### config.mk
export PLATFORM = asap7
export DESIGN_NAME = pmem_write_arbiter_flat
export DESIGN_NICKNAME = d
export VERILOG_FILES = /design/src/rtl/pmem_write_arbiter_if.sv /design/src/rtl/pmem_write_arbiter.sv /design/src/flat_wrapper.sv
export SDC_FILE = /design/constraint.sdc
export NUM_CORES = 1
export LEC_CHECK = 0
export BUFFER_PORTS_ARGS = -buffer_cell BUFx2_ASAP7_75t_R
export CAP_MARGIN = 20
export CORE_MARGIN = 3
export CORE_UTILIZATION = 35
export CORNER = WC
export DETAILED_ROUTE_END_ITERATION = 12
export PLACE_DENSITY_LB_ADDON = 0.1
export SLEW_MARGIN = 0
export SYNTH_ARGS = -nofsm -noshare
export SYNTH_HDL_FRONTEND = slang
export SYNTH_SLANG_ARGS = --single-unit
### constraint.sdc
# times in ps, capacitances in fF
create_clock -name clock -period 740 [get_ports clock]
set_input_delay 111 -clock clock [delete_from_list [all_inputs] [get_ports clock]]
set_output_delay 111 -clock clock [all_outputs]
set_load 2 [all_outputs]
### src/rtl/pmem_write_arbiter_if.sv
// pmem_write_arbiter_if
// Bundles the two requester write channels and the pmem write port of the
// two-requester pmem write arbiter.
//   req0_* / req1_*   : requester channels (valid/ready handshake, byte address,
//                       byte strobe, write data, one-cycle done pulse)
//   pmem_*            : registered write payload and write strobe towards pmem
//   busy_o            : arbiter is in the middle of a write (not idle)
// The slave modport is the arbiter's view; the master modport is the view of
// whatever drives the requests and consumes the pmem port.
interface pmem_write_arbiter_if;
  logic        req0_valid_i;
  logic        req0_ready_o;
  logic [31:0] req0_addr_i;
  logic [3:0]  req0_strb_i;
  logic [31:0] req0_data_i;
  logic        req0_done_o;

  logic        req1_valid_i;
  logic        req1_ready_o;
  logic [31:0] req1_addr_i;
  logic [3:0]  req1_strb_i;
  logic [31:0] req1_data_i;
  logic        req1_done_o;

  logic        pmem_en_o;
  logic [31:0] pmem_addr_o;
  logic [3:0]  pmem_strb_o;
  logic [31:0] pmem_data_o;
  logic        busy_o;

  modport slave (
    input  req0_valid_i, req0_addr_i, req0_strb_i, req0_data_i,
    input  req1_valid_i, req1_addr_i, req1_strb_i, req1_data_i,
    output req0_ready_o, req0_done_o,
    output req1_ready_o, req1_done_o,
    output pmem_en_o, pmem_addr_o, pmem_strb_o, pmem_data_o, busy_o
  );

  modport master (
    output req0_valid_i, req0_addr_i, req0_strb_i, req0_data_i,
    output req1_valid_i, req1_addr_i, req1_strb_i, req1_data_i,
    input  req0_ready_o, req0_done_o,
    input  req1_ready_o, req1_done_o,
    input  pmem_en_o, pmem_addr_o, pmem_strb_o, pmem_data_o, busy_o
  );
endinterface

### src/rtl/pmem_write_arbiter.sv
// pmem_write_arbiter
// Round-robin arbiter that funnels writes from two requesters into a single
// pmem write port. One write is accepted in IDLE, issued for exactly one cycle
// in ISSUE, then optionally followed by GAP_CYCLES idle cycles in GAP.
// Ports:
//   clock  : sole clock, rising edge
//   reset  : asynchronous, active-low reset
//   bus    : pmem_write_arbiter_if.slave (requester channels + pmem port)
// Parameter:
//   GAP_CYCLES : idle cycles inserted after each issued write (0..15)
module pmem_write_arbiter #(
  parameter int unsigned GAP_CYCLES = 0
) (
  input logic                  clock,
  input logic                  reset,
  pmem_write_arbiter_if.slave  bus
);

  typedef enum logic [1:0] {
    IDLE  = 2'd0,
    ISSUE = 2'd1,
    GAP   = 2'd2
  } state_t;

  localparam logic [3:0] GAP_LOAD = 4'(GAP_CYCLES);

  state_t      state;
  logic [3:0]  gap_cnt;
  logic        last_grant;
  logic        pmem_en;
  logic        done0;
  logic        done1;
  logic        busy;
  logic [31:0] addr_q;
  logic [3:0]  strb_q;
  logic [31:0] data_q;

  logic        winner;
  logic        ready0;
  logic        ready1;
  logic        handshake;
  logic [31:0] sel_addr;
  logic [3:0]  sel_strb;
  logic [31:0] sel_data;

  // Round-robin pick: a lone valid requester wins outright; under contention
  // the requester that was not granted last time wins. last_grant resets to 1
  // so requester 0 takes the very first contention.
  always_comb begin
    winner = 1'b0;
    if (bus.req0_valid_i && bus.req1_valid_i) begin
      winner = ~last_grant;
    end else if (bus.req1_valid_i) begin
      winner = 1'b1;
    end
  end

  // Ready is combinational so a waiting requester is accepted in the first
  // IDLE cycle; only the winner ever sees ready, so at most one is high.
  assign ready0    = (state == IDLE) && bus.req0_valid_i && !winner;
  assign ready1    = (state == IDLE) && bus.req1_valid_i && winner;
  assign handshake = ready0 || ready1;

  // Winner's payload, captured on the handshake edge.
  always_comb begin
    sel_addr = bus.req0_addr_i;
    sel_strb = bus.req0_strb_i;
    sel_data = bus.req0_data_i;
    if (winner) begin
      sel_addr = bus.req1_addr_i;
      sel_strb = bus.req1_strb_i;
      sel_data = bus.req1_data_i;
    end
  end

  // Main FSM with registered outputs. pmem_en and done are single-cycle
  // pulses that are only ever set on the IDLE->ISSUE transition, so they are
  // high exactly during ISSUE. A zero strobe still produces done but keeps
  // pmem_en low. The gap counter is loaded on ISSUE entry and counts down in
  // GAP; the payload registers hold their value until the next handshake.
  always_ff @(posedge clock or negedge reset) begin
    if (!reset) begin
      state      <= IDLE;
      gap_cnt    <= 4'd0;
      last_grant <= 1'b1;
      pmem_en    <= 1'b0;
      done0      <= 1'b0;
      done1      <= 1'b0;
      busy       <= 1'b0;
      addr_q     <= 32'd0;
      strb_q     <= 4'd0;
      data_q     <= 32'd0;
    end else begin
      pmem_en <= 1'b0;
      done0   <= 1'b0;
      done1   <= 1'b0;
      unique case (state)
        IDLE: begin
          if (handshake) begin
            state      <= ISSUE;
            busy       <= 1'b1;
            last_grant <= winner;
            addr_q     <= sel_addr;
            strb_q     <= sel_strb;
            data_q     <= sel_data;
            pmem_en    <= (sel_strb != 4'd0);
            done0      <= !winner;
            done1      <= winner;
            gap_cnt    <= GAP_LOAD;
          end
        end
        ISSUE: begin
          if (GAP_LOAD != 4'd0) begin
            state <= GAP;
          end else begin
            state <= IDLE;
            busy  <= 1'b0;
          end
        end
        GAP: begin
          if (gap_cnt <= 4'd1) begin
            state   <= IDLE;
            busy    <= 1'b0;
            gap_cnt <= 4'd0;
          end else begin
            gap_cnt <= gap_cnt - 4'd1;
          end
        end
        default: begin
          state <= IDLE;
          busy  <= 1'b0;
        end
      endcase
    end
  end

  assign bus.req0_ready_o = ready0;
  assign bus.req1_ready_o = ready1;
  assign bus.req0_done_o  = done0;
  assign bus.req1_done_o  = done1;
  assign bus.pmem_en_o    = pmem_en;
  assign bus.pmem_addr_o  = addr_q;
  assign bus.pmem_strb_o  = strb_q;
  assign bus.pmem_data_o  = data_q;
  assign bus.busy_o       = busy;

endmodule

### src/flat_wrapper.sv
// flat-port wrapper written by rule: the top's interface ports become plain ports
module pmem_write_arbiter_flat 
#(
  parameter int unsigned GAP_CYCLES = 0
)
  (clock, reset, bus_req0_valid_i, bus_req0_addr_i, bus_req0_strb_i, bus_req0_data_i, bus_req1_valid_i, bus_req1_addr_i, bus_req1_strb_i, bus_req1_data_i, bus_req0_ready_o, bus_req0_done_o, bus_req1_ready_o, bus_req1_done_o, bus_pmem_en_o, bus_pmem_addr_o, bus_pmem_strb_o, bus_pmem_data_o, bus_busy_o);
  pmem_write_arbiter_if bus_i ();
  input logic clock;
  input logic reset;
  input wire logic [$bits(bus_i.req0_valid_i)-1:0] bus_req0_valid_i;
  input wire logic [$bits(bus_i.req0_addr_i)-1:0] bus_req0_addr_i;
  input wire logic [$bits(bus_i.req0_strb_i)-1:0] bus_req0_strb_i;
  input wire logic [$bits(bus_i.req0_data_i)-1:0] bus_req0_data_i;
  input wire logic [$bits(bus_i.req1_valid_i)-1:0] bus_req1_valid_i;
  input wire logic [$bits(bus_i.req1_addr_i)-1:0] bus_req1_addr_i;
  input wire logic [$bits(bus_i.req1_strb_i)-1:0] bus_req1_strb_i;
  input wire logic [$bits(bus_i.req1_data_i)-1:0] bus_req1_data_i;
  output wire logic [$bits(bus_i.req0_ready_o)-1:0] bus_req0_ready_o;
  output wire logic [$bits(bus_i.req0_done_o)-1:0] bus_req0_done_o;
  output wire logic [$bits(bus_i.req1_ready_o)-1:0] bus_req1_ready_o;
  output wire logic [$bits(bus_i.req1_done_o)-1:0] bus_req1_done_o;
  output wire logic [$bits(bus_i.pmem_en_o)-1:0] bus_pmem_en_o;
  output wire logic [$bits(bus_i.pmem_addr_o)-1:0] bus_pmem_addr_o;
  output wire logic [$bits(bus_i.pmem_strb_o)-1:0] bus_pmem_strb_o;
  output wire logic [$bits(bus_i.pmem_data_o)-1:0] bus_pmem_data_o;
  output wire logic [$bits(bus_i.busy_o)-1:0] bus_busy_o;
  assign bus_i.req0_valid_i = bus_req0_valid_i;
  assign bus_i.req0_addr_i = bus_req0_addr_i;
  assign bus_i.req0_strb_i = bus_req0_strb_i;
  assign bus_i.req0_data_i = bus_req0_data_i;
  assign bus_i.req1_valid_i = bus_req1_valid_i;
  assign bus_i.req1_addr_i = bus_req1_addr_i;
  assign bus_i.req1_strb_i = bus_req1_strb_i;
  assign bus_i.req1_data_i = bus_req1_data_i;
  assign bus_req0_ready_o = bus_i.req0_ready_o;
  assign bus_req0_done_o = bus_i.req0_done_o;
  assign bus_req1_ready_o = bus_i.req1_ready_o;
  assign bus_req1_done_o = bus_i.req1_done_o;
  assign bus_pmem_en_o = bus_i.pmem_en_o;
  assign bus_pmem_addr_o = bus_i.pmem_addr_o;
  assign bus_pmem_strb_o = bus_i.pmem_strb_o;
  assign bus_pmem_data_o = bus_i.pmem_data_o;
  assign bus_busy_o = bus_i.busy_o;
  pmem_write_arbiter #(.GAP_CYCLES(GAP_CYCLES)) u_core (.clock(clock), .reset(reset), .bus(bus_i));
endmodule
# Word-level counts from Yosys, hierarchy flattened
# Cells that the tools add are included.
# word_totals
in_bits	140
wordCells	49
mem_bits_rw	0
regBits	79
mem_count	0
latchBits	0
rom_bits	0
out_inout_bits	74
# classes
addsub	1
n_lt_le_gt_ge	1
div	0
n_mux	20
eq_ne	3
n_mul	0
shifts	0
n_bitwise	1
reduce_logical	13
# ops
operator	n
$mux 32	2
$mux 4	3
$mux 1	10
$pmux 4 s2	1
$reduce_and 2->1	3
$logic_and 1x1->1	5
$le 4x1->1 const B	1
$mux 2	2
$ne 2x1->1 const B	2
$pmux 2 s2	1
$reduce_bool 4->1	1
$sub 4x1->4 const B	1
$eq 2x2->1 const B	1
$logic_not 2->1	1
$pmux 1 s2	1
$reduce_bool 2->1	1
$logic_not 1->1	1
$logic_or 1x1->1	1
$not 1->1	1

# Longest topological paths before layout
# Gate-level depths: netlist of the first run.
# logic_depth
ltp_word	7
mapped_depth	6
depth_no_buf	4

# Worst setup path before layout of the first run
# OpenSTA, ideal clock, no wires.
# synth_path
path_kind	input to output
startpoint	input bus_req0_valid_i
endpoint	output bus_req1_ready_o
stages	5
arrival_time_ps	282.4
n_path_buf	2
required_ps	629.0
setup_slack_ps	346.6
path_cell_list	INVx1 > OA21x2 > BUFx2 > BUFx2 > AND2x2
# synth_between
elab_chain_len	3
# synth_lines
item	line	rtl
from (decl)	flat_wrapper.sv:10	input wire logic [$bits(bus_i.req0_valid_i)-1:0] bus_req0_valid_i;
$logic_and 1x1->1	pmem_write_arbiter.sv:51	if (bus.req0_valid_i && bus.req1_valid_i) begin
$mux 1	pmem_write_arbiter.sv:51	
$logic_and 1x1->1	pmem_write_arbiter.sv:61	assign ready1 = (state == IDLE) && bus.req1_valid_i && winner;
to (decl)	flat_wrapper.sv:20	output wire logic [$bits(bus_i.req1_ready_o)-1:0] bus_req1_ready_o;
# Every way passes these cells.

# Final worst setup path of the first run
# layout_path
startpoint	register u_core.last_grant
endpoint	output bus_req0_ready_o
# layout_between
elab_chain_len	4
# layout_lines
item	line	rtl
from (decl)	pmem_write_arbiter.sv:29	logic last_grant;
from (signal assigned)	pmem_write_arbiter.sv:102	last_grant <= winner;
$not 1->1	pmem_write_arbiter.sv:52	winner = ~last_grant;
$mux 1	pmem_write_arbiter.sv:51	
$logic_not 1->1	pmem_write_arbiter.sv:60	assign ready0 = (state == IDLE) && bus.req0_valid_i && !winner;
$logic_and 1x1->1	pmem_write_arbiter.sv:60	
to (decl)	flat_wrapper.sv:18	output wire logic [$bits(bus_i.req0_ready_o)-1:0] bus_req0_ready_o;
# Every way passes these cells.

==> flow_summary.ini, run 1 <==
[placement]
place_inst = 746
dp_slack_ps = 232
port_buffers = 213
gp_congestion = 0.555
place_hpwl_mm = 1.54

[floorplan]
core_area_um2 = 157
core.rowCount = 46
initial_core_util_pct = 36.0
die_width_um = 18.7
fp.dieArea_um2 = 350
die_y_um = 18.7
io_pins = 214

[job]
maxCapViolCount = 0

[critical_path]
cp-start-kind = flip-flop
crit_chain = OA21x2, NOR2x1, BUFx2
timing.rr.start = u_core.last_grant$_DFFE_PN1P_
r2r_cells = 5
setup.worst_path.class = flip-flop to output port
crit_arrival_ps = 387
critical_path_required_ps = 629
r2r_end = u_core.bus.pmem_addr_o[10]$_DFFE_PN0P_
cp-end-kind = output port
cp_slowest_cell = OA21x2
cpPeakStageDelay_ps = 100
r2r_slack_ps = 270
cp-startpoint = u_core.last_grant$_DFFE_PN1P_
critPathMaxFanout = 26

[drt]
first_pass_iters = 4
num_vias = 4671
vias_per_cell = 6.13
wirelength_mm = 1.94
wl_per_cell_um = 2.55
first_iter_violations = 90
drc_errors = 0
ant_nets = 0

[synthesis]
yosys_warnings = 1
ys_seq_area_share_pct = 48.9
synth_compound_area_share_pct = 28.7
synth_seq_cells = 73
synth_comb_area_leader = compound AO/OA/AOI/OAI gates
syn_area_um2 = 56.5
post_synth_xor_area_fraction_pct = 0
netlist_instances = 394
synth-adder-area-share_pct = 0
synth.distinct_cells = 19
synth-simple-area-share_pct = 11.7
syn_avg_cell_area_um2 = 0.144

[final_layout]
final_nets = 805
syn2layout_area_growth_pct = 37.6
mostFrequentLayoutCell = BUFx2
fill_cells = 911
drive_gt1_share_pct = 56.0
layout_common_cells = 214 x BUFx2, 74 x INVx1, 73 x DFFASRHQNx1, 73 x TIEHIx1
antenna_cells = 0
fin_cells = 762

[cts]
cts_setup_buffers = 0
post_cts_resized = 0
h-tree-depth = 3
clk_pin_slew_ps = 35
insertion_delay_ps = 91
cts_tree = built
numCtsBuffers = 9
cts.sinks = 73
clockBufferDepth = 2
cts_root_buf = BUFx4
ctsHoldBuffers = 0

[grt]
gr-usage-m4_pct = 5.91
use_m2_pct = 10.8
grt_max_degree = 71
grt_pass1_wl_mm = 2.78
grt_pass1_vias = 4727
use_m3_pct = 10.5
top_usage_layer = M2
track_usage_pct = 6.59
globalRouteOverflowTotal = 0

[timing]
rsz0062_at_grt = false
fin_skew_ps = 5.47
relSlewSlack_pct = 25.3
fin_ws_ps = 242
worstMarginPinSlew_ps = 239
finalSetupViolations = 0
fin_hold_ws_ps = 38.7
finalSetupTns_ps = 0
period_needed_ps = 498
final_hold_viol_count = 0
drv_slew = 0
timing.fmax_mhz = 2010
period_share_pct = 67.2

[power]
internal_power_mw = 0.213
p_switching_mw = 0.0978
power.leakage_nw = 707
combPwrFrac_pct = 39.9
p_sw_share_pct = 31.4
power_frac_seq_pct = 37.6
p_clk_share_pct = 22.5
peakVddDrop_mv = 1.09
pwr_density_cell_nw_per_um2 = 4000

[min_path]
hold_class = input pin to async pin

[run_status]
status = complete, no violations
-- routing by layer --
metal / vias up / routed length, um / part of all wire [%]
M5: 6 / 295 / 15
M3: 362 / 725 / 37
M6: 0 / 0 / 0
M1: 1764 / - / -
M7: - / 0 / 0
M4: 140 / 364 / 19
M2: 2399 / 556 / 29
-- per-stage QoR --
step | utilization, % | total power, mW | area [um^2]
3_5_place_dp | 48.3 | 0.246 | 75.8
5_1_grt | 49.6 | 0.325 | 77.8
6_report | 49.6 | 0.311 | 77.8
2_1_floorplan | - | 0.203 | 59.7
4_1_cts | 49.6 | 0.316 | 77.8
3_3_place_gp | 48.3 | 0.245 | 75.8
-- synth_stat cells --
cell	instances	area, um^2
BUFx2	18	1.31
INVx3	1	0.0729
BUFx6f	1	0.146
DFFASRHQNx1	73	27.7
AO21x1	70	6.12
BUFx3	7	0.612
NOR2x1	1	0.0875
OA22x2	68	9.91
OA21x2	1	0.102
AND3x1	2	0.175
AND2x2	69	6.04
INVx1	74	3.24
INVx4	1	0.0875
AO21x2	1	0.102
BUFx4f	2	0.233
NAND2x1	1	0.0875
BUFx12f	1	0.262
OR5x1	2	0.233
TIEHIx1	1	0.0437
-- flip-flops by register name, indices dropped and copies added (netlist names) --
register	cells
u_core.bus.req0_done_o	1
u_core.bus.pmem_addr_o	32
u_core.bus.pmem_en_o	1
u_core.bus.req1_done_o	1
u_core.bus.pmem_data_o	32
u_core.bus.busy_o	1
u_core.last_grant	1
u_core.bus.pmem_strb_o	4
-- area by class of cell --
cell class | count | area, um^2 | share of cell area [%]
sequential | 73 | 27.7 | 35.6
multi-input combinational | 215 | 22.9 | 29.4
timing repair buffer | 217 | 16.0 | 20.5
inverter | 76 | 3.40 | 4.37
tie | 73 | 3.19 | 4.10
tap | 92 | 2.68 | 3.45
clock buffer | 16 | 2.03 | 2.60
-- worst max-delay path, delay by kind of cell (launching register included) --
kind / cells / cell delay, ps
AOI/OAI and AO/OA: 1 / 100
DFF: 1 / 99
and+or+nand+nor: 1 / 49
buffers and inverters: 1 / 47
-- logic make-up after synthesis --
kind of cell	Yosys count
compound gates	140
buf+inv	105
simple gates	75
flops	73
other cells	1
-- power groups by stage --
stage | Combinational, mW | Sequential [mW] | Clock, mW
after floorplan | 0.0839 | 0.119 | 0
after global placement | 0.126 | 0.119 | 0
after detailed placement | 0.127 | 0.119 | 0
after CTS | 0.127 | 0.117 | 0.0716
after global routing | 0.133 | 0.118 | 0.0745
final | 0.124 | 0.117 | 0.0700
-- worst max-delay path by stage --
stage	depth (start not counted)	end
floorplan	5	bus_req1_ready_o
global placement	6	u_core.bus.pmem_data_o[25]$_DFFE_PN0P_
detailed placement	6	u_core.bus.pmem_addr_o[1]$_DFFE_PN0P_
CTS	3	bus_req0_ready_o
global route	3	bus_req0_ready_o
finish	3	bus_req0_ready_o
(Power assumes the default switching activity.)
==> inputs of run 2 (changes only) <==
==> constraint.sdc (replaced) <==
# times in ps, capacitances in fF
create_clock -name clock -period 479 [get_ports clock]
set_input_delay 71.85 -clock clock [delete_from_list [all_inputs] [get_ports clock]]
set_output_delay 71.85 -clock clock [all_outputs]
set_load 2 [all_outputs]
==> flow_summary.ini, run 2 (synthesized netlist as in run 1, its figures left out) <==
[cts]
h-tree-depth = 3
cts_root_buf = BUFx4
cts_setup_buffers = 0
clockBufferDepth = 2
insertion_delay_ps = 91
cts_tree = built
clk_pin_slew_ps = 34
cts.sinks = 73
numCtsBuffers = 9
post_cts_resized = 0

[final_layout]
layout_common_cells = 217 x BUFx2, 74 x INVx1, 73 x DFFASRHQNx1, 73 x TIEHIx1
drive_gt1_share_pct = 56.4
final_nets = 813
antenna_cells = 0
syn2layout_area_growth_pct = 38.3
mostFrequentLayoutCell = BUFx2

[floorplan]
io_pins = 214
core.rowCount = 46
die_y_um = 18.7
die_width_um = 18.7
core_area_um2 = 157
fp.dieArea_um2 = 350
initial_core_util_pct = 36.0

[power]
pwr_density_cell_nw_per_um2 = 5930
power.leakage_nw = 711
peakVddDrop_mv = 1.58

[critical_path]
crit_chain = OA21x2, AND2x2, BUFx2
cp-start-kind = flip-flop
critPathMaxFanout = 12
cp_slowest_cell = DFFASRHQNx1
cp-end-kind = output port
cpPeakStageDelay_ps = 113
crit_arrival_ps = 366
critical_path_required_ps = 407
setup.worst_path.class = flip-flop to output port
crit_family = flip-flops
crit_buf_inv = 1

[timing]
rsz0062_at_grt = false
worstMarginPinSlew_ps = 236
fin_skew_ps = 5.04
fin_hold_ws_ps = 17.3
period_needed_ps = 438
drv_slew = 0
final_hold_viol_count = 0
relSlewSlack_pct = 26.3
timing.fmax_mhz = 2280
period_share_pct = 91.5
finalSetupTns_ps = 0
finalSetupViolations = 0

[grt]
grt_max_degree = 71
grt_pass1_wl_mm = 2.81
grt_pass1_vias = 4634
track_usage_pct = 6.73
globalRouteOverflowTotal = 0

[drt]
first_iter_violations = 138
first_pass_iters = 4
wirelength_mm = 2.01
ant_nets = 0
num_vias = 4829
wl_per_cell_um = 2.61
drc_errors = 0
vias_per_cell = 6.29

[min_path]
hold_class = input pin to flip-flop

[job]
maxCapViolCount = 0

[placement]
port_buffers = 213
gp_congestion = 0.567
place_hpwl_mm = 1.59

[run_status]
status = complete, no violations
run 2: layout make-up:
type	count	area, um^2
multi-input combinational	216	23.0
tie	73	3.19
inverter	76	3.40
sequential	73	27.7
timing repair buffer	224	16.8
fill	885	78.8
tap	92	2.68
clock buffer	14	1.49
run 2: power breakdown:
part	switching, mW	leakage [nW]	total [mW]	internal (mW)
clock	0.0456	24.3	0.0877	0.0421
combinational	0.0961	499	0.195	0.0986
sequential	0.00928	188	0.181	0.171
total	0.151	711	0.464	0.312
run 2: worst min-delay path, delay by kind of cell:
family                 cells  cell delay [ps]
buffers and inverters      1               26
and+or+nand+nor            2               35
run 2: worst paths after layout:
check | from | to | slack (ps) | depth (start not counted)
setup / recovery | u_core.last_grant$_DFFE_PN1P_ | bus_req1_ready_o | 41 | 3
min in group asynchronous | reset | u_core.bus.pmem_addr_o[2]$_DFFE_PN0P_ | 26 | 2
max in group asynchronous | reset | u_core.bus.pmem_addr_o[28]$_DFFE_PN0P_ | 313 | 3
hold reg to reg | u_core.bus.pmem_addr_o[22]$_DFFE_PN0P_ | u_core.bus.pmem_addr_o[22]$_DFFE_PN0P_ | 106 | 2
hold / removal | bus_req0_valid_i | u_core.bus.req0_done_o$_DFF_PN0_ | 17 | 3
setup reg to reg | u_core.last_grant$_DFFE_PN1P_ | u_core.bus.pmem_addr_o[6]$_DFFE_PN0P_ | 74 | 5
run 2: repair_timing:
action / 4_1_cts / 5_1_grt
setup endpoints to repair: 0 / 2
endpoints found under the hold margin: 0 / 4
hold buffers: 0 / 1
run 2: metal layers:
layer	vias to the layer above	track usage (%)	wire, um
M1	1780	-	-
M2	2523	11.7	613
M3	374	10.6	769
M4	152	5.55	334
M5	0	6.18	290
M6	0	0	0
M7	-	0	0
run 2: through the flow:
stage / setup WS [ps] / instance area [um^2] / cells / utilization [%] / power, mW
2_1_floorplan: 138 / 59.7 / 466 / - / 0.313
3_3_place_gp: 87.6 / 76.5 / 752 / 48.8 / 0.381
3_5_place_dp: 85.2 / 76.5 / 752 / 48.8 / 0.383
4_1_cts: 10.6 / 78.0 / 766 / 49.7 / 0.470
5_1_grt: 22.1 / 78.2 / 768 / 49.8 / 0.486
6_report: 40.8 / 78.2 / 768 / 49.8 / 0.464
==> inputs of run 3 (changes only) <==
--- a/config.mk
+++ b/config.mk
@@ -8,7 +8,7 @@
 export BUFFER_PORTS_ARGS = -buffer_cell BUFx2_ASAP7_75t_R
 export CAP_MARGIN = 20
 export CORE_MARGIN = 3
-export CORE_UTILIZATION = 35
+export CORE_UTILIZATION = 48
 export CORNER = WC
 export DETAILED_ROUTE_END_ITERATION = 12
 export PLACE_DENSITY_LB_ADDON = 0.1
==> flow_summary.ini, run 3 (synthesized netlist as in run 1, its figures left out) <==
[run_status]
status = complete, no violations

[timing]
period_share_pct = 92.9
timing.fmax_mhz = 2250
fin_skew_ps = 6.66
fin_hold_ws_ps = 3.03
finalSetupViolations = 0
worstMarginPinSlew_ps = 214
final_hold_viol_count = 0
relSlewSlack_pct = 33.0
period_needed_ps = 445
finalSetupTns_ps = 0
drv_slew = 0
rsz0062_at_grt = false

[placement]
gp_congestion = 0.558
place_inst = 739
place_hpwl_mm = 1.58
dpl_cell_area_um2 = 76.2
port_buffers = 213

[drt]
top_layer = M5
wl_per_cell_um = 2.54
vias_per_cell = 6.44
wirelength_mm = 1.90
ant_nets = 0
first_iter_violations = 162
first_pass_iters = 3
wl_m3_um = 752
wl_m4_um = 358
num_vias = 4839
drc_errors = 0
wl_m2_um = 523

[floorplan]
core.rowCount = 39
fp.dieArea_um2 = 284
io_pins = 214
core_area_um2 = 114
initial_core_util_pct = 49.7
die_width_um = 16.9
die_y_um = 16.9

[final_layout]
final_area_um2 = 77.7
fin_cells = 751
final_nets = 812
drive_gt1_share_pct = 56.2
mostFrequentLayoutCell = BUFx2
antenna_cells = 0
layout_common_cells = 213 x BUFx2, 74 x INVx1, 73 x DFFASRHQNx1, 73 x TIEHIx1
syn2layout_area_growth_pct = 37.4

[power]
p_switching_mw = 0.150
pwr_density_cell_nw_per_um2 = 5980
internal_power_mw = 0.313
combPwrFrac_pct = 41.9
power.leakage_nw = 712
p_clk_share_pct = 19.1
p_sw_share_pct = 32.3
power_frac_seq_pct = 39.0
finalPower_mw = 0.464
peakVddDrop_mv = 3.59

[cts]
insertion_delay_ps = 90
ctsHoldBuffers = 0
cts_root_buf = BUFx4
clockBufferDepth = 2
h-tree-depth = 3
cts.sinks = 73
clk_pin_slew_ps = 33
cts_tree = built
numCtsBuffers = 9
cts_setup_buffers = 0
post_cts_resized = 0

[min_path]
hold_class = input pin to async pin

[grt]
grt_pass1_vias = 4771
grt_pass1_wl_mm = 2.72
grt_max_degree = 42
track_usage_pct = 7.81
globalRouteOverflowTotal = 0

[critical_path]
crit_arrival_ps = 373
crit_family = flip-flops
crit_chain = OA21x2, NOR2x1, BUFx2
cp-start-kind = flip-flop
cpPeakStageDelay_ps = 97
crit_buf_inv = 1
critical_path_required_ps = 407
cp-end-kind = output port
critPathMaxFanout = 22
setup.worst_path.class = flip-flop to output port
cp_slowest_cell = DFFASRHQNx1

[job]
maxCapViolCount = 0
## run 3: cell type report
type | count | area [um^2]
Inverter | 76 | 3.40
Tap cell | 78 | 2.27
Fill cell | 674 | 36.1
Timing Repair Buffer | 224 | 16.8
Clock buffer | 12 | 1.47
Multi-Input combinational cell | 215 | 22.9
Sequential cell | 73 | 27.7
Tie cell | 73 | 3.19
## run 3: per-layer routing
layer  up-vias  track usage [%]
M2        2521             12.8
M1        1774                -
M7           -                0
M6           0                0
M3         393             12.9
M5           0             6.62
M4         151             7.08
## run 3: per-stage QoR
| step | utilization, % | setup WS, ps |
|---|---|---|
| final | 68.3 | 34.1 |
| after global routing | 68.3 | 15.6 |
| after CTS | 68.3 | 30.9 |
| after detailed placement | 67.0 | 65.6 |
| after global placement | 67.0 | 67.7 |
| after floorplan | - | 138 |
## run 3: power groups by stage
stage / Sequential [mW] / Combinational [mW] / Clock, mW
finish: 0.181 / 0.195 / 0.0885
global route: 0.182 / 0.206 / 0.0937
CTS: 0.181 / 0.198 / 0.0895
detailed placement: 0.185 / 0.197 / 0
global placement: 0.184 / 0.195 / 0
floorplan: 0.183 / 0.129 / 0
## run 3: worst paths after layout
check	endpoint	from	cells after the start	slack, ps
min in group clock	u_core.bus.req0_done_o$_DFF_PN0_	bus_req0_valid_i	3	19
max in group asynchronous	u_core.bus.pmem_data_o[12]$_DFFE_PN0P_	reset	2	314
max reg2reg	u_core.bus.pmem_strb_o[3]$_DFFE_PN0P_	u_core.bus.busy_o$_DFFE_PN0P_	5	48
min	u_core.bus.pmem_addr_o[21]$_DFFE_PN0P_	reset	1	3
min reg2reg	u_core.bus.pmem_addr_o[11]$_DFFE_PN0P_	u_core.bus.pmem_addr_o[11]$_DFFE_PN0P_	2	106
max	bus_req0_ready_o	u_core.last_grant$_DFFE_PN1P_	3	34
